## src/rtl/alu_issue_ctrl_if.sv

```systemverilog
// Request/response bundle between the instruction decoder (master) and alu_issue_ctrl (slave).
// ACC_CHAIN_EN adds req_use_acc to the request channel.
interface alu_issue_ctrl_if #(
    parameter int DW = 16,
    parameter int FW = 4
);
    logic              req_valid;
    logic              req_ready;
    logic [FW-1:0]     req_func;
    logic [DW-1:0]     req_a;
    logic [DW-1:0]     req_b;
`ifdef ACC_CHAIN_EN
    logic              req_use_acc;
`endif
    logic              rsp_valid;
    logic              rsp_ready;
    logic [2*DW-1:0]   rsp_acc;
    logic              rsp_carry;
    logic              rsp_err;

`ifdef ACC_CHAIN_EN
    modport master (
        output req_valid, req_func, req_a, req_b, req_use_acc, rsp_ready,
        input  req_ready, rsp_valid, rsp_acc, rsp_carry, rsp_err
    );
    modport slave (
        input  req_valid, req_func, req_a, req_b, req_use_acc, rsp_ready,
        output req_ready, rsp_valid, rsp_acc, rsp_carry, rsp_err
    );
`else
    modport master (
        output req_valid, req_func, req_a, req_b, rsp_ready,
        input  req_ready, rsp_valid, rsp_acc, rsp_carry, rsp_err
    );
    modport slave (
        input  req_valid, req_func, req_a, req_b, rsp_ready,
        output req_ready, rsp_valid, rsp_acc, rsp_carry, rsp_err
    );
`endif
endinterface

```

## src/rtl/alu_issue_ctrl.sv

```systemverilog
// Issues one operation to the combinational ALU, waits SETTLE_CYCLES, captures the result and
// holds it on the response port. Optional macro ACC_CHAIN_EN: operand A may come from the last result.
module alu_issue_ctrl #(
    parameter int DW            = 16,
    parameter int FW            = 4,
    parameter int SETTLE_CYCLES = 1
) (
    input  logic             clk,
    input  logic             rst_n,
    alu_issue_ctrl_if.slave  bus,
    output logic [FW-1:0]    alu_func,
    output logic [DW-1:0]    alu_ar,
    output logic [DW-1:0]    alu_br,
    input  logic [2*DW-1:0]  alu_acc,
    input  logic             alu_carry
);
    typedef enum logic [1:0] {IDLE, EXEC, RESP} state_t;

    localparam int            CW    = (SETTLE_CYCLES > 1) ? $clog2(SETTLE_CYCLES) : 1;
    localparam logic [CW-1:0] LAST  = CW'(SETTLE_CYCLES - 1);
    localparam logic [FW-1:0] F_ADD = FW'(1);
    localparam logic [FW-1:0] F_SUB = FW'(2);
    localparam logic [FW-1:0] F_MUL = FW'(3);
    localparam logic [FW-1:0] F_DIV = FW'(4);
    localparam logic [FW-1:0] F_SHR = FW'(9);

    state_t            state;
    state_t            state_nxt;
    logic [CW-1:0]     count;
    logic              out_of_reset;
    logic [2*DW-1:0]   acc_q;
    logic              carry_q;
    logic              err_q;

    logic              accept;
    logic              func_legal;
    logic              div_zero;
    logic              issue;
    logic              settle_done;
    logic [DW-1:0]     a_sel;

    // req_ready stays low through reset and rises on the first edge after release.
    assign bus.req_ready = out_of_reset && (state == IDLE);
    assign bus.rsp_valid = (state == RESP);
    assign bus.rsp_acc   = acc_q;
    assign bus.rsp_carry = carry_q;
    assign bus.rsp_err   = err_q;

    assign accept      = bus.req_valid && bus.req_ready;
    assign func_legal  = (bus.req_func >= F_ADD) && (bus.req_func <= F_SHR);
    assign div_zero    = (bus.req_func == F_DIV) && (bus.req_b == '0);
    assign issue       = accept && func_legal && !div_zero;
    assign settle_done = (state == EXEC) && (count == LAST);

`ifdef ACC_CHAIN_EN
    assign a_sel = bus.req_use_acc ? acc_q[DW-1:0] : bus.req_a;
`else
    assign a_sel = bus.req_a;
`endif

    // NOTE: sequential state uses non-blocking assignments and an async active-low reset.
    always_ff @(posedge clk or negedge rst_n) begin
        if (!rst_n) state <= IDLE;
        else        state <= state_nxt;
    end

    // NOTE: every always_comb output gets a default first so no latch is inferred.
    always_comb begin
        state_nxt = state;
        case (state)
            IDLE:    if (accept) state_nxt = issue ? EXEC : RESP;
            EXEC:    if (count == LAST) state_nxt = RESP;
            RESP:    if (bus.rsp_ready) state_nxt = IDLE;
            default: state_nxt = IDLE;
        endcase
    end

    always_ff @(posedge clk or negedge rst_n) begin
        if (!rst_n) begin
            out_of_reset <= 1'b0;
            count        <= '0;
            alu_func     <= '0;
            alu_ar       <= '0;
            alu_br       <= '0;
            acc_q        <= '0;
            carry_q      <= 1'b0;
            err_q        <= 1'b0;
        end else begin
            out_of_reset <= 1'b1;

            if (state == IDLE && accept) begin
                if (issue) begin
                    alu_func <= bus.req_func;
                    alu_ar   <= a_sel;
                    alu_br   <= bus.req_b;
                    count    <= '0;
                end else begin
                    // Rejected ops never reach the ALU; only the error result is reported.
                    err_q   <= 1'b1;
                    carry_q <= 1'b0;
                    acc_q   <= div_zero ? '1 : '0;
                end
            end

            if (state == EXEC) begin
                count <= count + CW'(1);
            end

            if (settle_done) begin
                acc_q   <= (alu_func == F_MUL || alu_func == F_DIV)
                           ? alu_acc : {{DW{1'b0}}, alu_acc[DW-1:0]};
                carry_q <= (alu_func == F_ADD || alu_func == F_SUB) && alu_carry;
                err_q   <= 1'b0;
            end

            if (state == RESP && bus.rsp_ready) begin
                alu_func <= '0;
                alu_ar   <= '0;
                alu_br   <= '0;
            end
        end
    end
endmodule

```

## src/flat_wrapper.sv

```systemverilog
// flat-port wrapper written by rule: the top's interface ports become plain ports
module alu_issue_ctrl_flat 
#(
    parameter int DW            = 16,
    parameter int FW            = 4,
    parameter int SETTLE_CYCLES = 1
)
  (clk, rst_n, alu_func, alu_ar, alu_br, alu_acc, alu_carry, bus_req_valid, bus_req_func, bus_req_a, bus_req_b, bus_rsp_ready, bus_req_ready, bus_rsp_valid, bus_rsp_acc, bus_rsp_carry, bus_rsp_err);
  alu_issue_ctrl_if #(.DW(DW), .FW(FW)) bus_i ();
  input  logic clk;
  input  logic rst_n;
  output logic [FW-1:0] alu_func;
  output logic [DW-1:0] alu_ar;
  output logic [DW-1:0] alu_br;
  input  logic [2*DW-1:0] alu_acc;
  input  logic alu_carry;
  input wire logic [$bits(bus_i.req_valid)-1:0] bus_req_valid;
  input wire logic [$bits(bus_i.req_func)-1:0] bus_req_func;
  input wire logic [$bits(bus_i.req_a)-1:0] bus_req_a;
  input wire logic [$bits(bus_i.req_b)-1:0] bus_req_b;
  input wire logic [$bits(bus_i.rsp_ready)-1:0] bus_rsp_ready;
  output wire logic [$bits(bus_i.req_ready)-1:0] bus_req_ready;
  output wire logic [$bits(bus_i.rsp_valid)-1:0] bus_rsp_valid;
  output wire logic [$bits(bus_i.rsp_acc)-1:0] bus_rsp_acc;
  output wire logic [$bits(bus_i.rsp_carry)-1:0] bus_rsp_carry;
  output wire logic [$bits(bus_i.rsp_err)-1:0] bus_rsp_err;
  assign bus_i.req_valid = bus_req_valid;
  assign bus_i.req_func = bus_req_func;
  assign bus_i.req_a = bus_req_a;
  assign bus_i.req_b = bus_req_b;
  assign bus_i.rsp_ready = bus_rsp_ready;
  assign bus_req_ready = bus_i.req_ready;
  assign bus_rsp_valid = bus_i.rsp_valid;
  assign bus_rsp_acc = bus_i.rsp_acc;
  assign bus_rsp_carry = bus_i.rsp_carry;
  assign bus_rsp_err = bus_i.rsp_err;
  alu_issue_ctrl #(.DW(DW), .FW(FW), .SETTLE_CYCLES(SETTLE_CYCLES)) u_core (.clk(clk), .rst_n(rst_n), .bus(bus_i), .alu_func(alu_func), .alu_ar(alu_ar), .alu_br(alu_br), .alu_acc(alu_acc), .alu_carry(alu_carry));
endmodule
```

## config.mk

```make
export PLATFORM = asap7
export DESIGN_NAME = alu_issue_ctrl_flat
export DESIGN_NICKNAME = d
export VERILOG_FILES = /design/src/rtl/alu_issue_ctrl_if.sv /design/src/rtl/alu_issue_ctrl.sv /design/src/flat_wrapper.sv
export SDC_FILE = /design/constraint.sdc
export NUM_CORES = 1
export LEC_CHECK = 0
export BUFFER_PORTS_ARGS = -buffer_cell BUFx2_ASAP7_75t_R
export CORE_ASPECT_RATIO = 0.7
export CORE_MARGIN = 1
export CORE_UTILIZATION = 46
export CORNER = BC
export DETAILED_ROUTE_END_ITERATION = 7
export PLACE_DENSITY_LB_ADDON = 0.2
export SYNTH_ARGS = -nofsm -noshare
export SYNTH_HDL_FRONTEND = slang
export SYNTH_SLANG_ARGS = --single-unit
```

## constraint.sdc

```tcl
# times in ps, capacitances in fF
create_clock -name clk -period 230 [get_ports clk]
set_clock_uncertainty 10 [all_clocks]
set_input_delay 11.5 -clock clk [delete_from_list [all_inputs] [get_ports clk]]
set_output_delay 11.5 -clock clk [all_outputs]
set_load 2 [all_outputs]
```

======== After elaboration in Yosys (flattened, before gate mapping) ========
Cells that the tools add are included.
storage, ports and cells
  flip-flop bits (word level) ............. 74
  input bits .............................. 73
  output and inout port bits .............. 72
operators by class
  add/subtract/negate cells ............... 1
  order comparisons ....................... 2
  equality and inequality tests ........... 11
  mux-type cells .......................... 28
  bitwise logic cells ..................... 1
  reductions and logical operators ........ 24
operators with widths
  cell                                                                count
  2-to-1 mux 32 bit                                                   5
  2-to-1 mux 16 bit                                                   6
  zero test 16 bit                                                    1
  2-to-1 mux 4 bit                                                    3
  logical AND 1 bit                                                   10
  nonzero test 2 bit                                                  5
  2-to-1 mux 1 bit                                                    9
  equality test 4 x 2 -> 1 bit (second input constant)                2
  equality test 4 x 3 -> 1 bit (second input constant)                2
  2-to-1 mux 2 bit                                                    4
  inequality test 2 bit (second input constant)                       3
  case mux 2 bit (3 select lines)                                     1
  AND reduction 2 bit                                                 3
  equality test 4 x 1 -> 1 bit (second input constant)                1
  greater-or-equal comparator 4 x 1 -> 1 bit (second input constant)  1
  <= comparator 4 bit (second input constant)                         1
  AND reduction 3 bit                                                 1
  equality test 2 x 1 -> 1 bit (second input constant)                1
  equality test 2 bit (second input constant)                         1
  zero test 2 bit                                                     1
  logical OR 1 bit                                                    2
  inequality test 2 x 1 -> 1 bit (second input constant)              1
  adder 1 bit (second input constant)                                 1
  zero test 1 bit                                                     1
  inverter 1 bit                                                      1

======== Depth between registers and ports, before layout ========
Gate-level depths: netlist of the first run.
  depth in word-level cells ............... 8
  mapped depth ............................ 7

======== Worst setup path after synthesis of the first run ========
OpenSTA, ideal clock, no wires.
  path type ............................... register to register
  start ................................... register u_core.state[1]
  end ..................................... register u_core.alu_ar[10]
  arrival ................................. 194.7 ps
  required time ........................... 205.3 ps
  setup slack ............................. 10.6 ps
  cell stages (with the launch flop) ...... 8
  buffers on the path ..................... 2
  clock period less this slack ............ 219.4 ps
  cell sequence ........................... DFFASRHQNx1 INVx1 OR5x1 NOR2x1 BUFx2 BUFx2 AND3x1 AO21x1
between the ends
  cells in the longest elaborated chain, start to end .. 7
  elaborated cells between the ends (all ways) .. 12
ends and longest elaborated chain
  what                                  line                                        source
  start: declaration                    alu_issue_ctrl.sv:27                        state_t state;
  start signal: assignment              alu_issue_ctrl.sv:64                        else state <= state_nxt;
  zero test 2 bit                       alu_issue_ctrl.sv:43, alu_issue_ctrl.sv:91
  logical AND 1 bit                     alu_issue_ctrl.sv:43                        assign bus.req_ready = out_of_reset && (state == IDLE);
  logical AND 1 bit                     alu_issue_ctrl.sv:49                        assign accept = bus.req_valid && bus.req_ready;
  logical AND 1 bit (2 in series)       alu_issue_ctrl.sv:52                        assign issue = accept && func_legal && !div_zero;
  nonzero test 2 bit (no source line)   --
  AND reduction 2 bit (no source line)  --
  end signal: assignment                alu_issue_ctrl.sv:94                        alu_ar <= a_sel;
  end: declaration                      alu_issue_ctrl.sv:12                        output logic [DW-1:0] alu_ar,
Several ways; a longest one is shown, not always the timed one.
A chain may end at the register's enable or synchronous reset.

======== Worst setup path after layout of the first run ========
  start ................................... register u_core.state[1]
  end ..................................... register u_core.acc_q[6] (netlist: u_core.bus.rsp_acc[6])
between the ends
  cells in the longest elaborated chain, start to end .. 7
  elaborated cells between the ends (all ways) .. 12
ends and longest elaborated chain
  what                                    line                                        source
  zero test 2 bit                         alu_issue_ctrl.sv:43, alu_issue_ctrl.sv:91
  logical AND 1 bit                       alu_issue_ctrl.sv:43
  logical AND 1 bit                       alu_issue_ctrl.sv:49
  logical AND 1 bit (2 in series)         alu_issue_ctrl.sv:52
  inequality test 2 bit (no source line)  --
  AND reduction 2 bit (no source line)    --
  end signal: assignment                  alu_issue_ctrl.sv:101                       acc_q <= div_zero ? '1 : '0;
  end signal: assignment                  alu_issue_ctrl.sv:110                       acc_q <= (alu_func == F_MUL || alu_func == F_DIV)
  end: declaration                        alu_issue_ctrl.sv:31                        logic [2*DW-1:0] acc_q;
Several ways; a longest one is shown, not always the timed one.

==> impl_metrics.ini, run 1 <==
[sta]
rsz0062_at_grt = false
period_share_pct = 97.09
clock.fmax_ghz = 4.478
final-hold-violation-count = 0
fin_tns_setup_ps = 0
slew-limit-headroom_pct = 71.67
setup_viol = 0
slew_violations = 0
tightest_slew_ps = 90.66
postLayoutSetupSlackWorst_ps = 6.698
period_needed_ps = 223.3

[pwr]
p_sw_mw = 0.8709
p_total_mw = 2.446
p_sw_share_pct = 35.60
seqPwrFrac_pct = 37.2
p_comb_share_pct = 47.1
clkPwrFrac_pct = 15.7
leakagePower_nw = 41.60
max-vdd-ir-drop_mv = 7.676
power_density_mw_per_mm2 = 28780
internal_power_mw = 1.575

[synthesis]
yosys.area_share.simple_pct = 16.11
synth_comb_area_leader = compound AO/OA/AOI/OAI gates
ys_async_sr_fraction_pct = 100.0
synth_seq_cells = 74
ys.flop_type = DFFASRHQNx1
synthTopCellsByArea = DFFASRHQNx1 (53%), AOI21x1 (7.3%), AND3x1 (6.8%)
syn-instance-count = 366
synth_xor_area_share_pct = 0.3040
synth_compound_area_share_pct = 19.29
yosys_warnings = 1
synth.top_cell.area_share_pct = 53.18
synth_cell_types = 24
yosys.area_share.adder_pct = 0
syn_area_um2 = 52.75
synth_top_cell_by_area = DFFASRHQNx1
syn_avg_cell_area_um2 = 0.1441
ys_seq_area_share_pct = 53.18

[drt]
wl_mm = 1.400
drtIter0Drc = 143
drc = 0
via_count = 5130
m3_wirelength_um = 695
drt-m2-wl_um = 449
avgViaCountPerCell = 5.938
dr.pass1.iters = 4
drt-wirelength-per-cell_um = 1.620
drtAntennaViolNets = 0
m4_length_um = 173

[cts]
clock_sinks = 74
cts_tree = built
clock-root-buffer = BUFx4
path_clk_slew_ps = 17
numCtsBuffers = 9
cts_hold_buf = 134
ctsResizeCount = 0
htree_num_levels = 3
clkLatencyLatePin_ps = 46
cts_buffer_depth = 2
postCtsSetupBuffers = 0

[floorplanning]
die_y_um = 10.96
die_w_um = 14.80
num_io_pins = 145
die_area_um2 = 162.2
row_count = 32
start_util_pct = 47.91
fp.coreArea_um2 = 110.1

[global_routing]
grt_max_degree = 38
globalRouteOverflowTotal = 0
grt_pass1_vias = 4756
grt_pass1_wl_mm = 2.140
track_usage_pct = 10.26

[place]
gp_congestion = 0.5695
port_buffers = 144
dpl_cell_area_um2 = 67.65
hpwl_um = 893.6
place_ws_ps = 10.56

[setup_path]
start_kind = flop
cp_max_fo = 19
critPathKind = reg -> reg
reg2reg_depth = 7
end_kind = flop
cp.required_ps = 253
crit_arrival_ps = 247

[cells_and_area]
fillers = 538
fin_area_um2 = 85.00
final_util_pct = 77.20
finalNetCount = 869
antenna_cells = 0
drive_above_1_share_pct = 48.75
area_growth_pct = 61.14

[min_path]
holdPathStages = 6
hp-class = in -> reg

[flow_run]
drv_cap = 0

[run_status]
status = finished, final reports clean
## layout make-up
type / count / area [um^2] / share of cell area, %
Sequential cell: 74 / 28.05 / 33.00
Timing Repair Buffer: 370 / 27.56 / 32.42
Multi-Input combinational cell: 189 / 18.84 / 22.16
Inverter: 77 / 3.368 / 3.962
Tie cell: 75 / 3.281 / 3.859
Clock buffer: 15 / 2.041 / 2.401
Tap cell: 64 / 1.866 / 2.196
## layout by cell type (no fill, tap or decap), drive strengths merged
| cell | Yosys | routed |
|---|---|---|
| OA211 | 1 | 1 |
| OA21 | 2 | 2 |
| AND4 | 1 | 1 |
| NAND2 | 3 | 3 |
| NOR2 | 39 | 39 |
| AND5 | 1 | 1 |
| AND3 | 41 | 41 |
| OR3 | 2 | 2 |
| AOI21 | 33 | 33 |
| DFFASRHQN | 74 | 74 |
| AO221 | 16 | 16 |
| OAI22 | 1 | 1 |
| AO32 | 1 | 1 |
| AND2 | 1 | 1 |
| OR5 | 3 | 3 |
| INV | 77 | 77 |
| TIEHI | 1 | 75 |
| AO21 | 39 | 39 |
| BUF | 25 | 385 |
| OR4 | 4 | 4 |
| XOR2 | 1 | 1 |
## worst max-delay path: stages (launching register included)
cell,delay (ps)
DFFASRHQNx1,44
INVx1,14
OR5x1,40
NOR2x1,18
AO21x1,22
BUFx6f,21
AO221x1,22
BUFx2,14
## power by group through the flow
stage	sequential, mW	clock (mW)	combinational [mW]
floorplan	0.902	0	0.653
global placement	0.915	0	0.976
detailed placement	0.918	0	0.985
CTS	0.909	0.387	1.12
global route	0.924	0.402	1.21
finish	0.911	0.384	1.15
## cells in the mapped netlist (3+ instances only)
| library cell | count |
|---|---|
| INVx1 | 77 |
| DFFASRHQNx1 | 74 |
| AND3x1 | 41 |
| AO21x1 | 39 |
| NOR2x1 | 39 |
| AOI21x1 | 33 |
| AO221x1 | 16 |
| BUFx2 | 14 |
| BUFx3 | 5 |
| BUFx6f | 5 |
| OR4x1 | 4 |
| NAND2x1 | 3 |
| OR5x1 | 3 |
## metal layers
metal  track usage, %  share of wire, %  vias up
M1                  -                 -     1976
M2              21.74                32     2676
M3              19.55                50      384
M4              4.464                12       94
M5              5.033               5.9        0
M6                  0                 0        0
M7                  0                 0        -
## per-stage QoR
step           std cells  hold slack, ps
2_1_floorplan        440          -15.40
6_report             864          0.5555
3_3_place_gp         639           15.63
3_5_place_dp         639           16.40
4_1_cts              788          -26.15
5_1_grt              864         0.04816
## final timing paths
check | endpoint | from | slack (ps)
worst max-delay path | u_core.bus.rsp_acc[6]$_DFFE_PN0P_ | u_core.state[1]$_DFFE_PN0P_ | 7
worst min-delay path | u_core.bus.rsp_acc[22]$_DFFE_PN0P_ | alu_acc[22] | 0.6
worst max register to register | u_core.bus.rsp_acc[6]$_DFFE_PN0P_ | u_core.state[1]$_DFFE_PN0P_ | 7
worst min register to register | u_core.bus.rsp_acc[23]$_DFFE_PN0P_ | u_core.bus.rsp_acc[23]$_DFFE_PN0P_ | 29
max in group asynchronous | u_core.bus.rsp_acc[6]$_DFFE_PN0P_ | rst_n | 169
min in group asynchronous | u_core.alu_br[11]$_DFFE_PN0P_ | rst_n | 5
## cell families (layout without fill, tap and decap cells)
group / after synthesis / after routing
AO/OA/AOI/OAI: 93 / 93
XOR/XNOR: 1 / 1
buffers and inverters: 102 / 462
flip-flops: 74 / 74
other: 1 / 75
AND/OR/NAND/NOR: 95 / 95
## state kept, by name, indices dropped and copies added (netlist names)
signal                cells
u_core.out_of_reset       1
u_core.alu_ar            16
u_core.alu_func           4
u_core.state              2
u_core.count              1
u_core.bus.rsp_err        1
u_core.bus.rsp_carry      1
u_core.bus.rsp_acc       32
u_core.alu_br            16
Power figures use the tool's default switching activity.
==> inputs of run 2 (changes only) <==
- CORE_ASPECT_RATIO: 0.7 -> 1.4
==> run 2 against run 1 <==
Via count rose by 4.0%. Count of clock-buffer cells in the layout decreased by 2. Fmax is 1.3% lower. Critical path depth increased by 1. Global-route usage up 0.35 points. Sequential share of layout area decreased by 0.92 points. First-iteration DRC count down 7.7%. Final cell count rose by 5.6%. Core utilization grew 0.87 points. Largest power group unchanged.
==> impl_metrics.ini, run 2 (synthesis gave the netlist of run 1 again) <==
[drt]
via_count = 5335
wl_mm = 1.515
avgViaCountPerCell = 5.850
drtAntennaViolNets = 0
dr.pass1.iters = 4
drc = 0
drtIter0Drc = 132
drt-wirelength-per-cell_um = 1.661

[cells_and_area]
largest_reg_flops = 32
final_util_pct = 78.07
multi_input_area_um2 = 18.90
drive_above_1_share_pct = 50.12
final_common_cell = BUFx2
antenna_cells = 0
fillers = 491
finalNetCount = 888
area_growth_pct = 65.76
area.sequential_um2 = 28.05
mostFrequentLayoutCells = BUFx2 (366), INVx1 (77), TIEHIx1 (75), DFFASRHQNx1 (74), AND3x1 (41)

[cts]
numCtsBuffers = 9
clock-root-buffer = BUFx4
cts_tree = built
clkLatencyLatePin_ps = 48
htree_num_levels = 3
path_clk_slew_ps = 19
clock_sinks = 74
cts_buffer_depth = 2

[global_routing]
track_usage_pct = 10.60
globalRouteOverflowTotal = 0
grt_max_degree = 37
grt_pass1_wl_mm = 2.204
grt_pass1_vias = 4753

[sta]
clock.fmax_ghz = 4.419
slew-limit-headroom_pct = 68.22
final-hold-violation-count = 0
period_needed_ps = 226.3
setup_viol = 0
slew_violations = 0
period_share_pct = 98.39
tightest_slew_ps = 101.7

[setup_path]
cp.required_ps = 254
start_kind = flop
crit_arrival_ps = 250
end_kind = flop
critPathKind = reg -> reg
cp_max_fo = 10

[floorplanning]
num_io_pins = 145
die_w_um = 11.05
start_util_pct = 47.10
fp.coreArea_um2 = 112.0
die_area_um2 = 162.1
die_y_um = 14.67
row_count = 46

[min_path]
hp-class = in -> reg

[pwr]
leakagePower_nw = 42.60
p_total_mw = 2.430
power_density_mw_per_mm2 = 27790
max-vdd-ir-drop_mv = 8.248

[place]
gp_congestion = 0.5360
hpwl_um = 915.6
port_buffers = 144

[flow_run]
drv_cap = 0

[run_status]
status = finished, final reports clean
## run 2: routing by layer
metal  routed length, um  global-route usage, %
M4                   178                  3.869
M3                   795                  22.45
M7                     0                      0
M5                    80                  4.203
M2                   461                  21.35
M6                     0                      0
## run 2: area by class of cell
type | instances | share of cell area, %
Multi-Input combinational cell | 189 | 21.61
Inverter | 77 | 3.852
Tap cell | 92 | 3.068
Clock inverter | 3 | 0.2668
Tie cell | 75 | 3.752
Clock buffer | 13 | 1.868
Sequential cell | 74 | 32.08
Timing Repair Buffer | 389 | 33.50
## run 2: stage by stage
stage	instances	hold WS, ps	setup WS [ps]	area [um^2]	setup TNS (ps)
2_1_floorplan	440	-15.40	10.61	55.99	0
3_3_place_gp	669	16.42	12.38	68.82	0
3_5_place_dp	669	16.84	8.946	68.82	0
4_1_cts	823	-26.70	2.534	80.74	0
5_1_grt	912	0.2457	-1.428	87.44	-2.509
6_report	912	1.607	3.704	87.44	0
## run 2: final timing paths
| path | depth (start not counted) | start | slack, ps | endpoint |
|---|---|---|---|---|
| max | 8 | u_core.state[1]$_DFFE_PN0P_ | 4 | u_core.alu_br[11]$_DFFE_PN0P_ |
| min | 6 | alu_acc[22] | 2 | u_core.bus.rsp_acc[22]$_DFFE_PN0P_ |
| max reg2reg | 8 | u_core.state[1]$_DFFE_PN0P_ | 4 | u_core.alu_br[11]$_DFFE_PN0P_ |
| min reg2reg | 1 | u_core.bus.rsp_err$_DFFE_PN0P_ | 30 | u_core.bus.rsp_err$_DFFE_PN0P_ |
| max in group asynchronous | 5 | rst_n | 166 | u_core.alu_br[6]$_DFFE_PN0P_ |
| min in group asynchronous | 5 | rst_n | 2 | u_core.bus.rsp_acc[12]$_DFFE_PN0P_ |
## run 2: critical path: stages, from the launching register on
cell,delay [ps]
DFFASRHQNx1,45
INVx1,14
OR5x1,44
NOR2x2,18
BUFx3,16
BUFx3,18
AND3x1,20
BUFx2,14
AO21x1,11
## run 2: timing repair
action	4_1_cts	5_1_grt
setup buffers	0	6
endpoints found under the setup margin	0	23
hold buffers	138	83
gates resized for setup	0	1
hold endpoints to repair	97	46
## run 2: where the power goes
part           leakage [nW]  switching (mW)  internal [mW]
Combinational          33.0           0.571          0.593
Sequential             8.12           0.154          0.755
Clock                  1.50           0.173          0.184
Total                  42.6           0.898           1.53
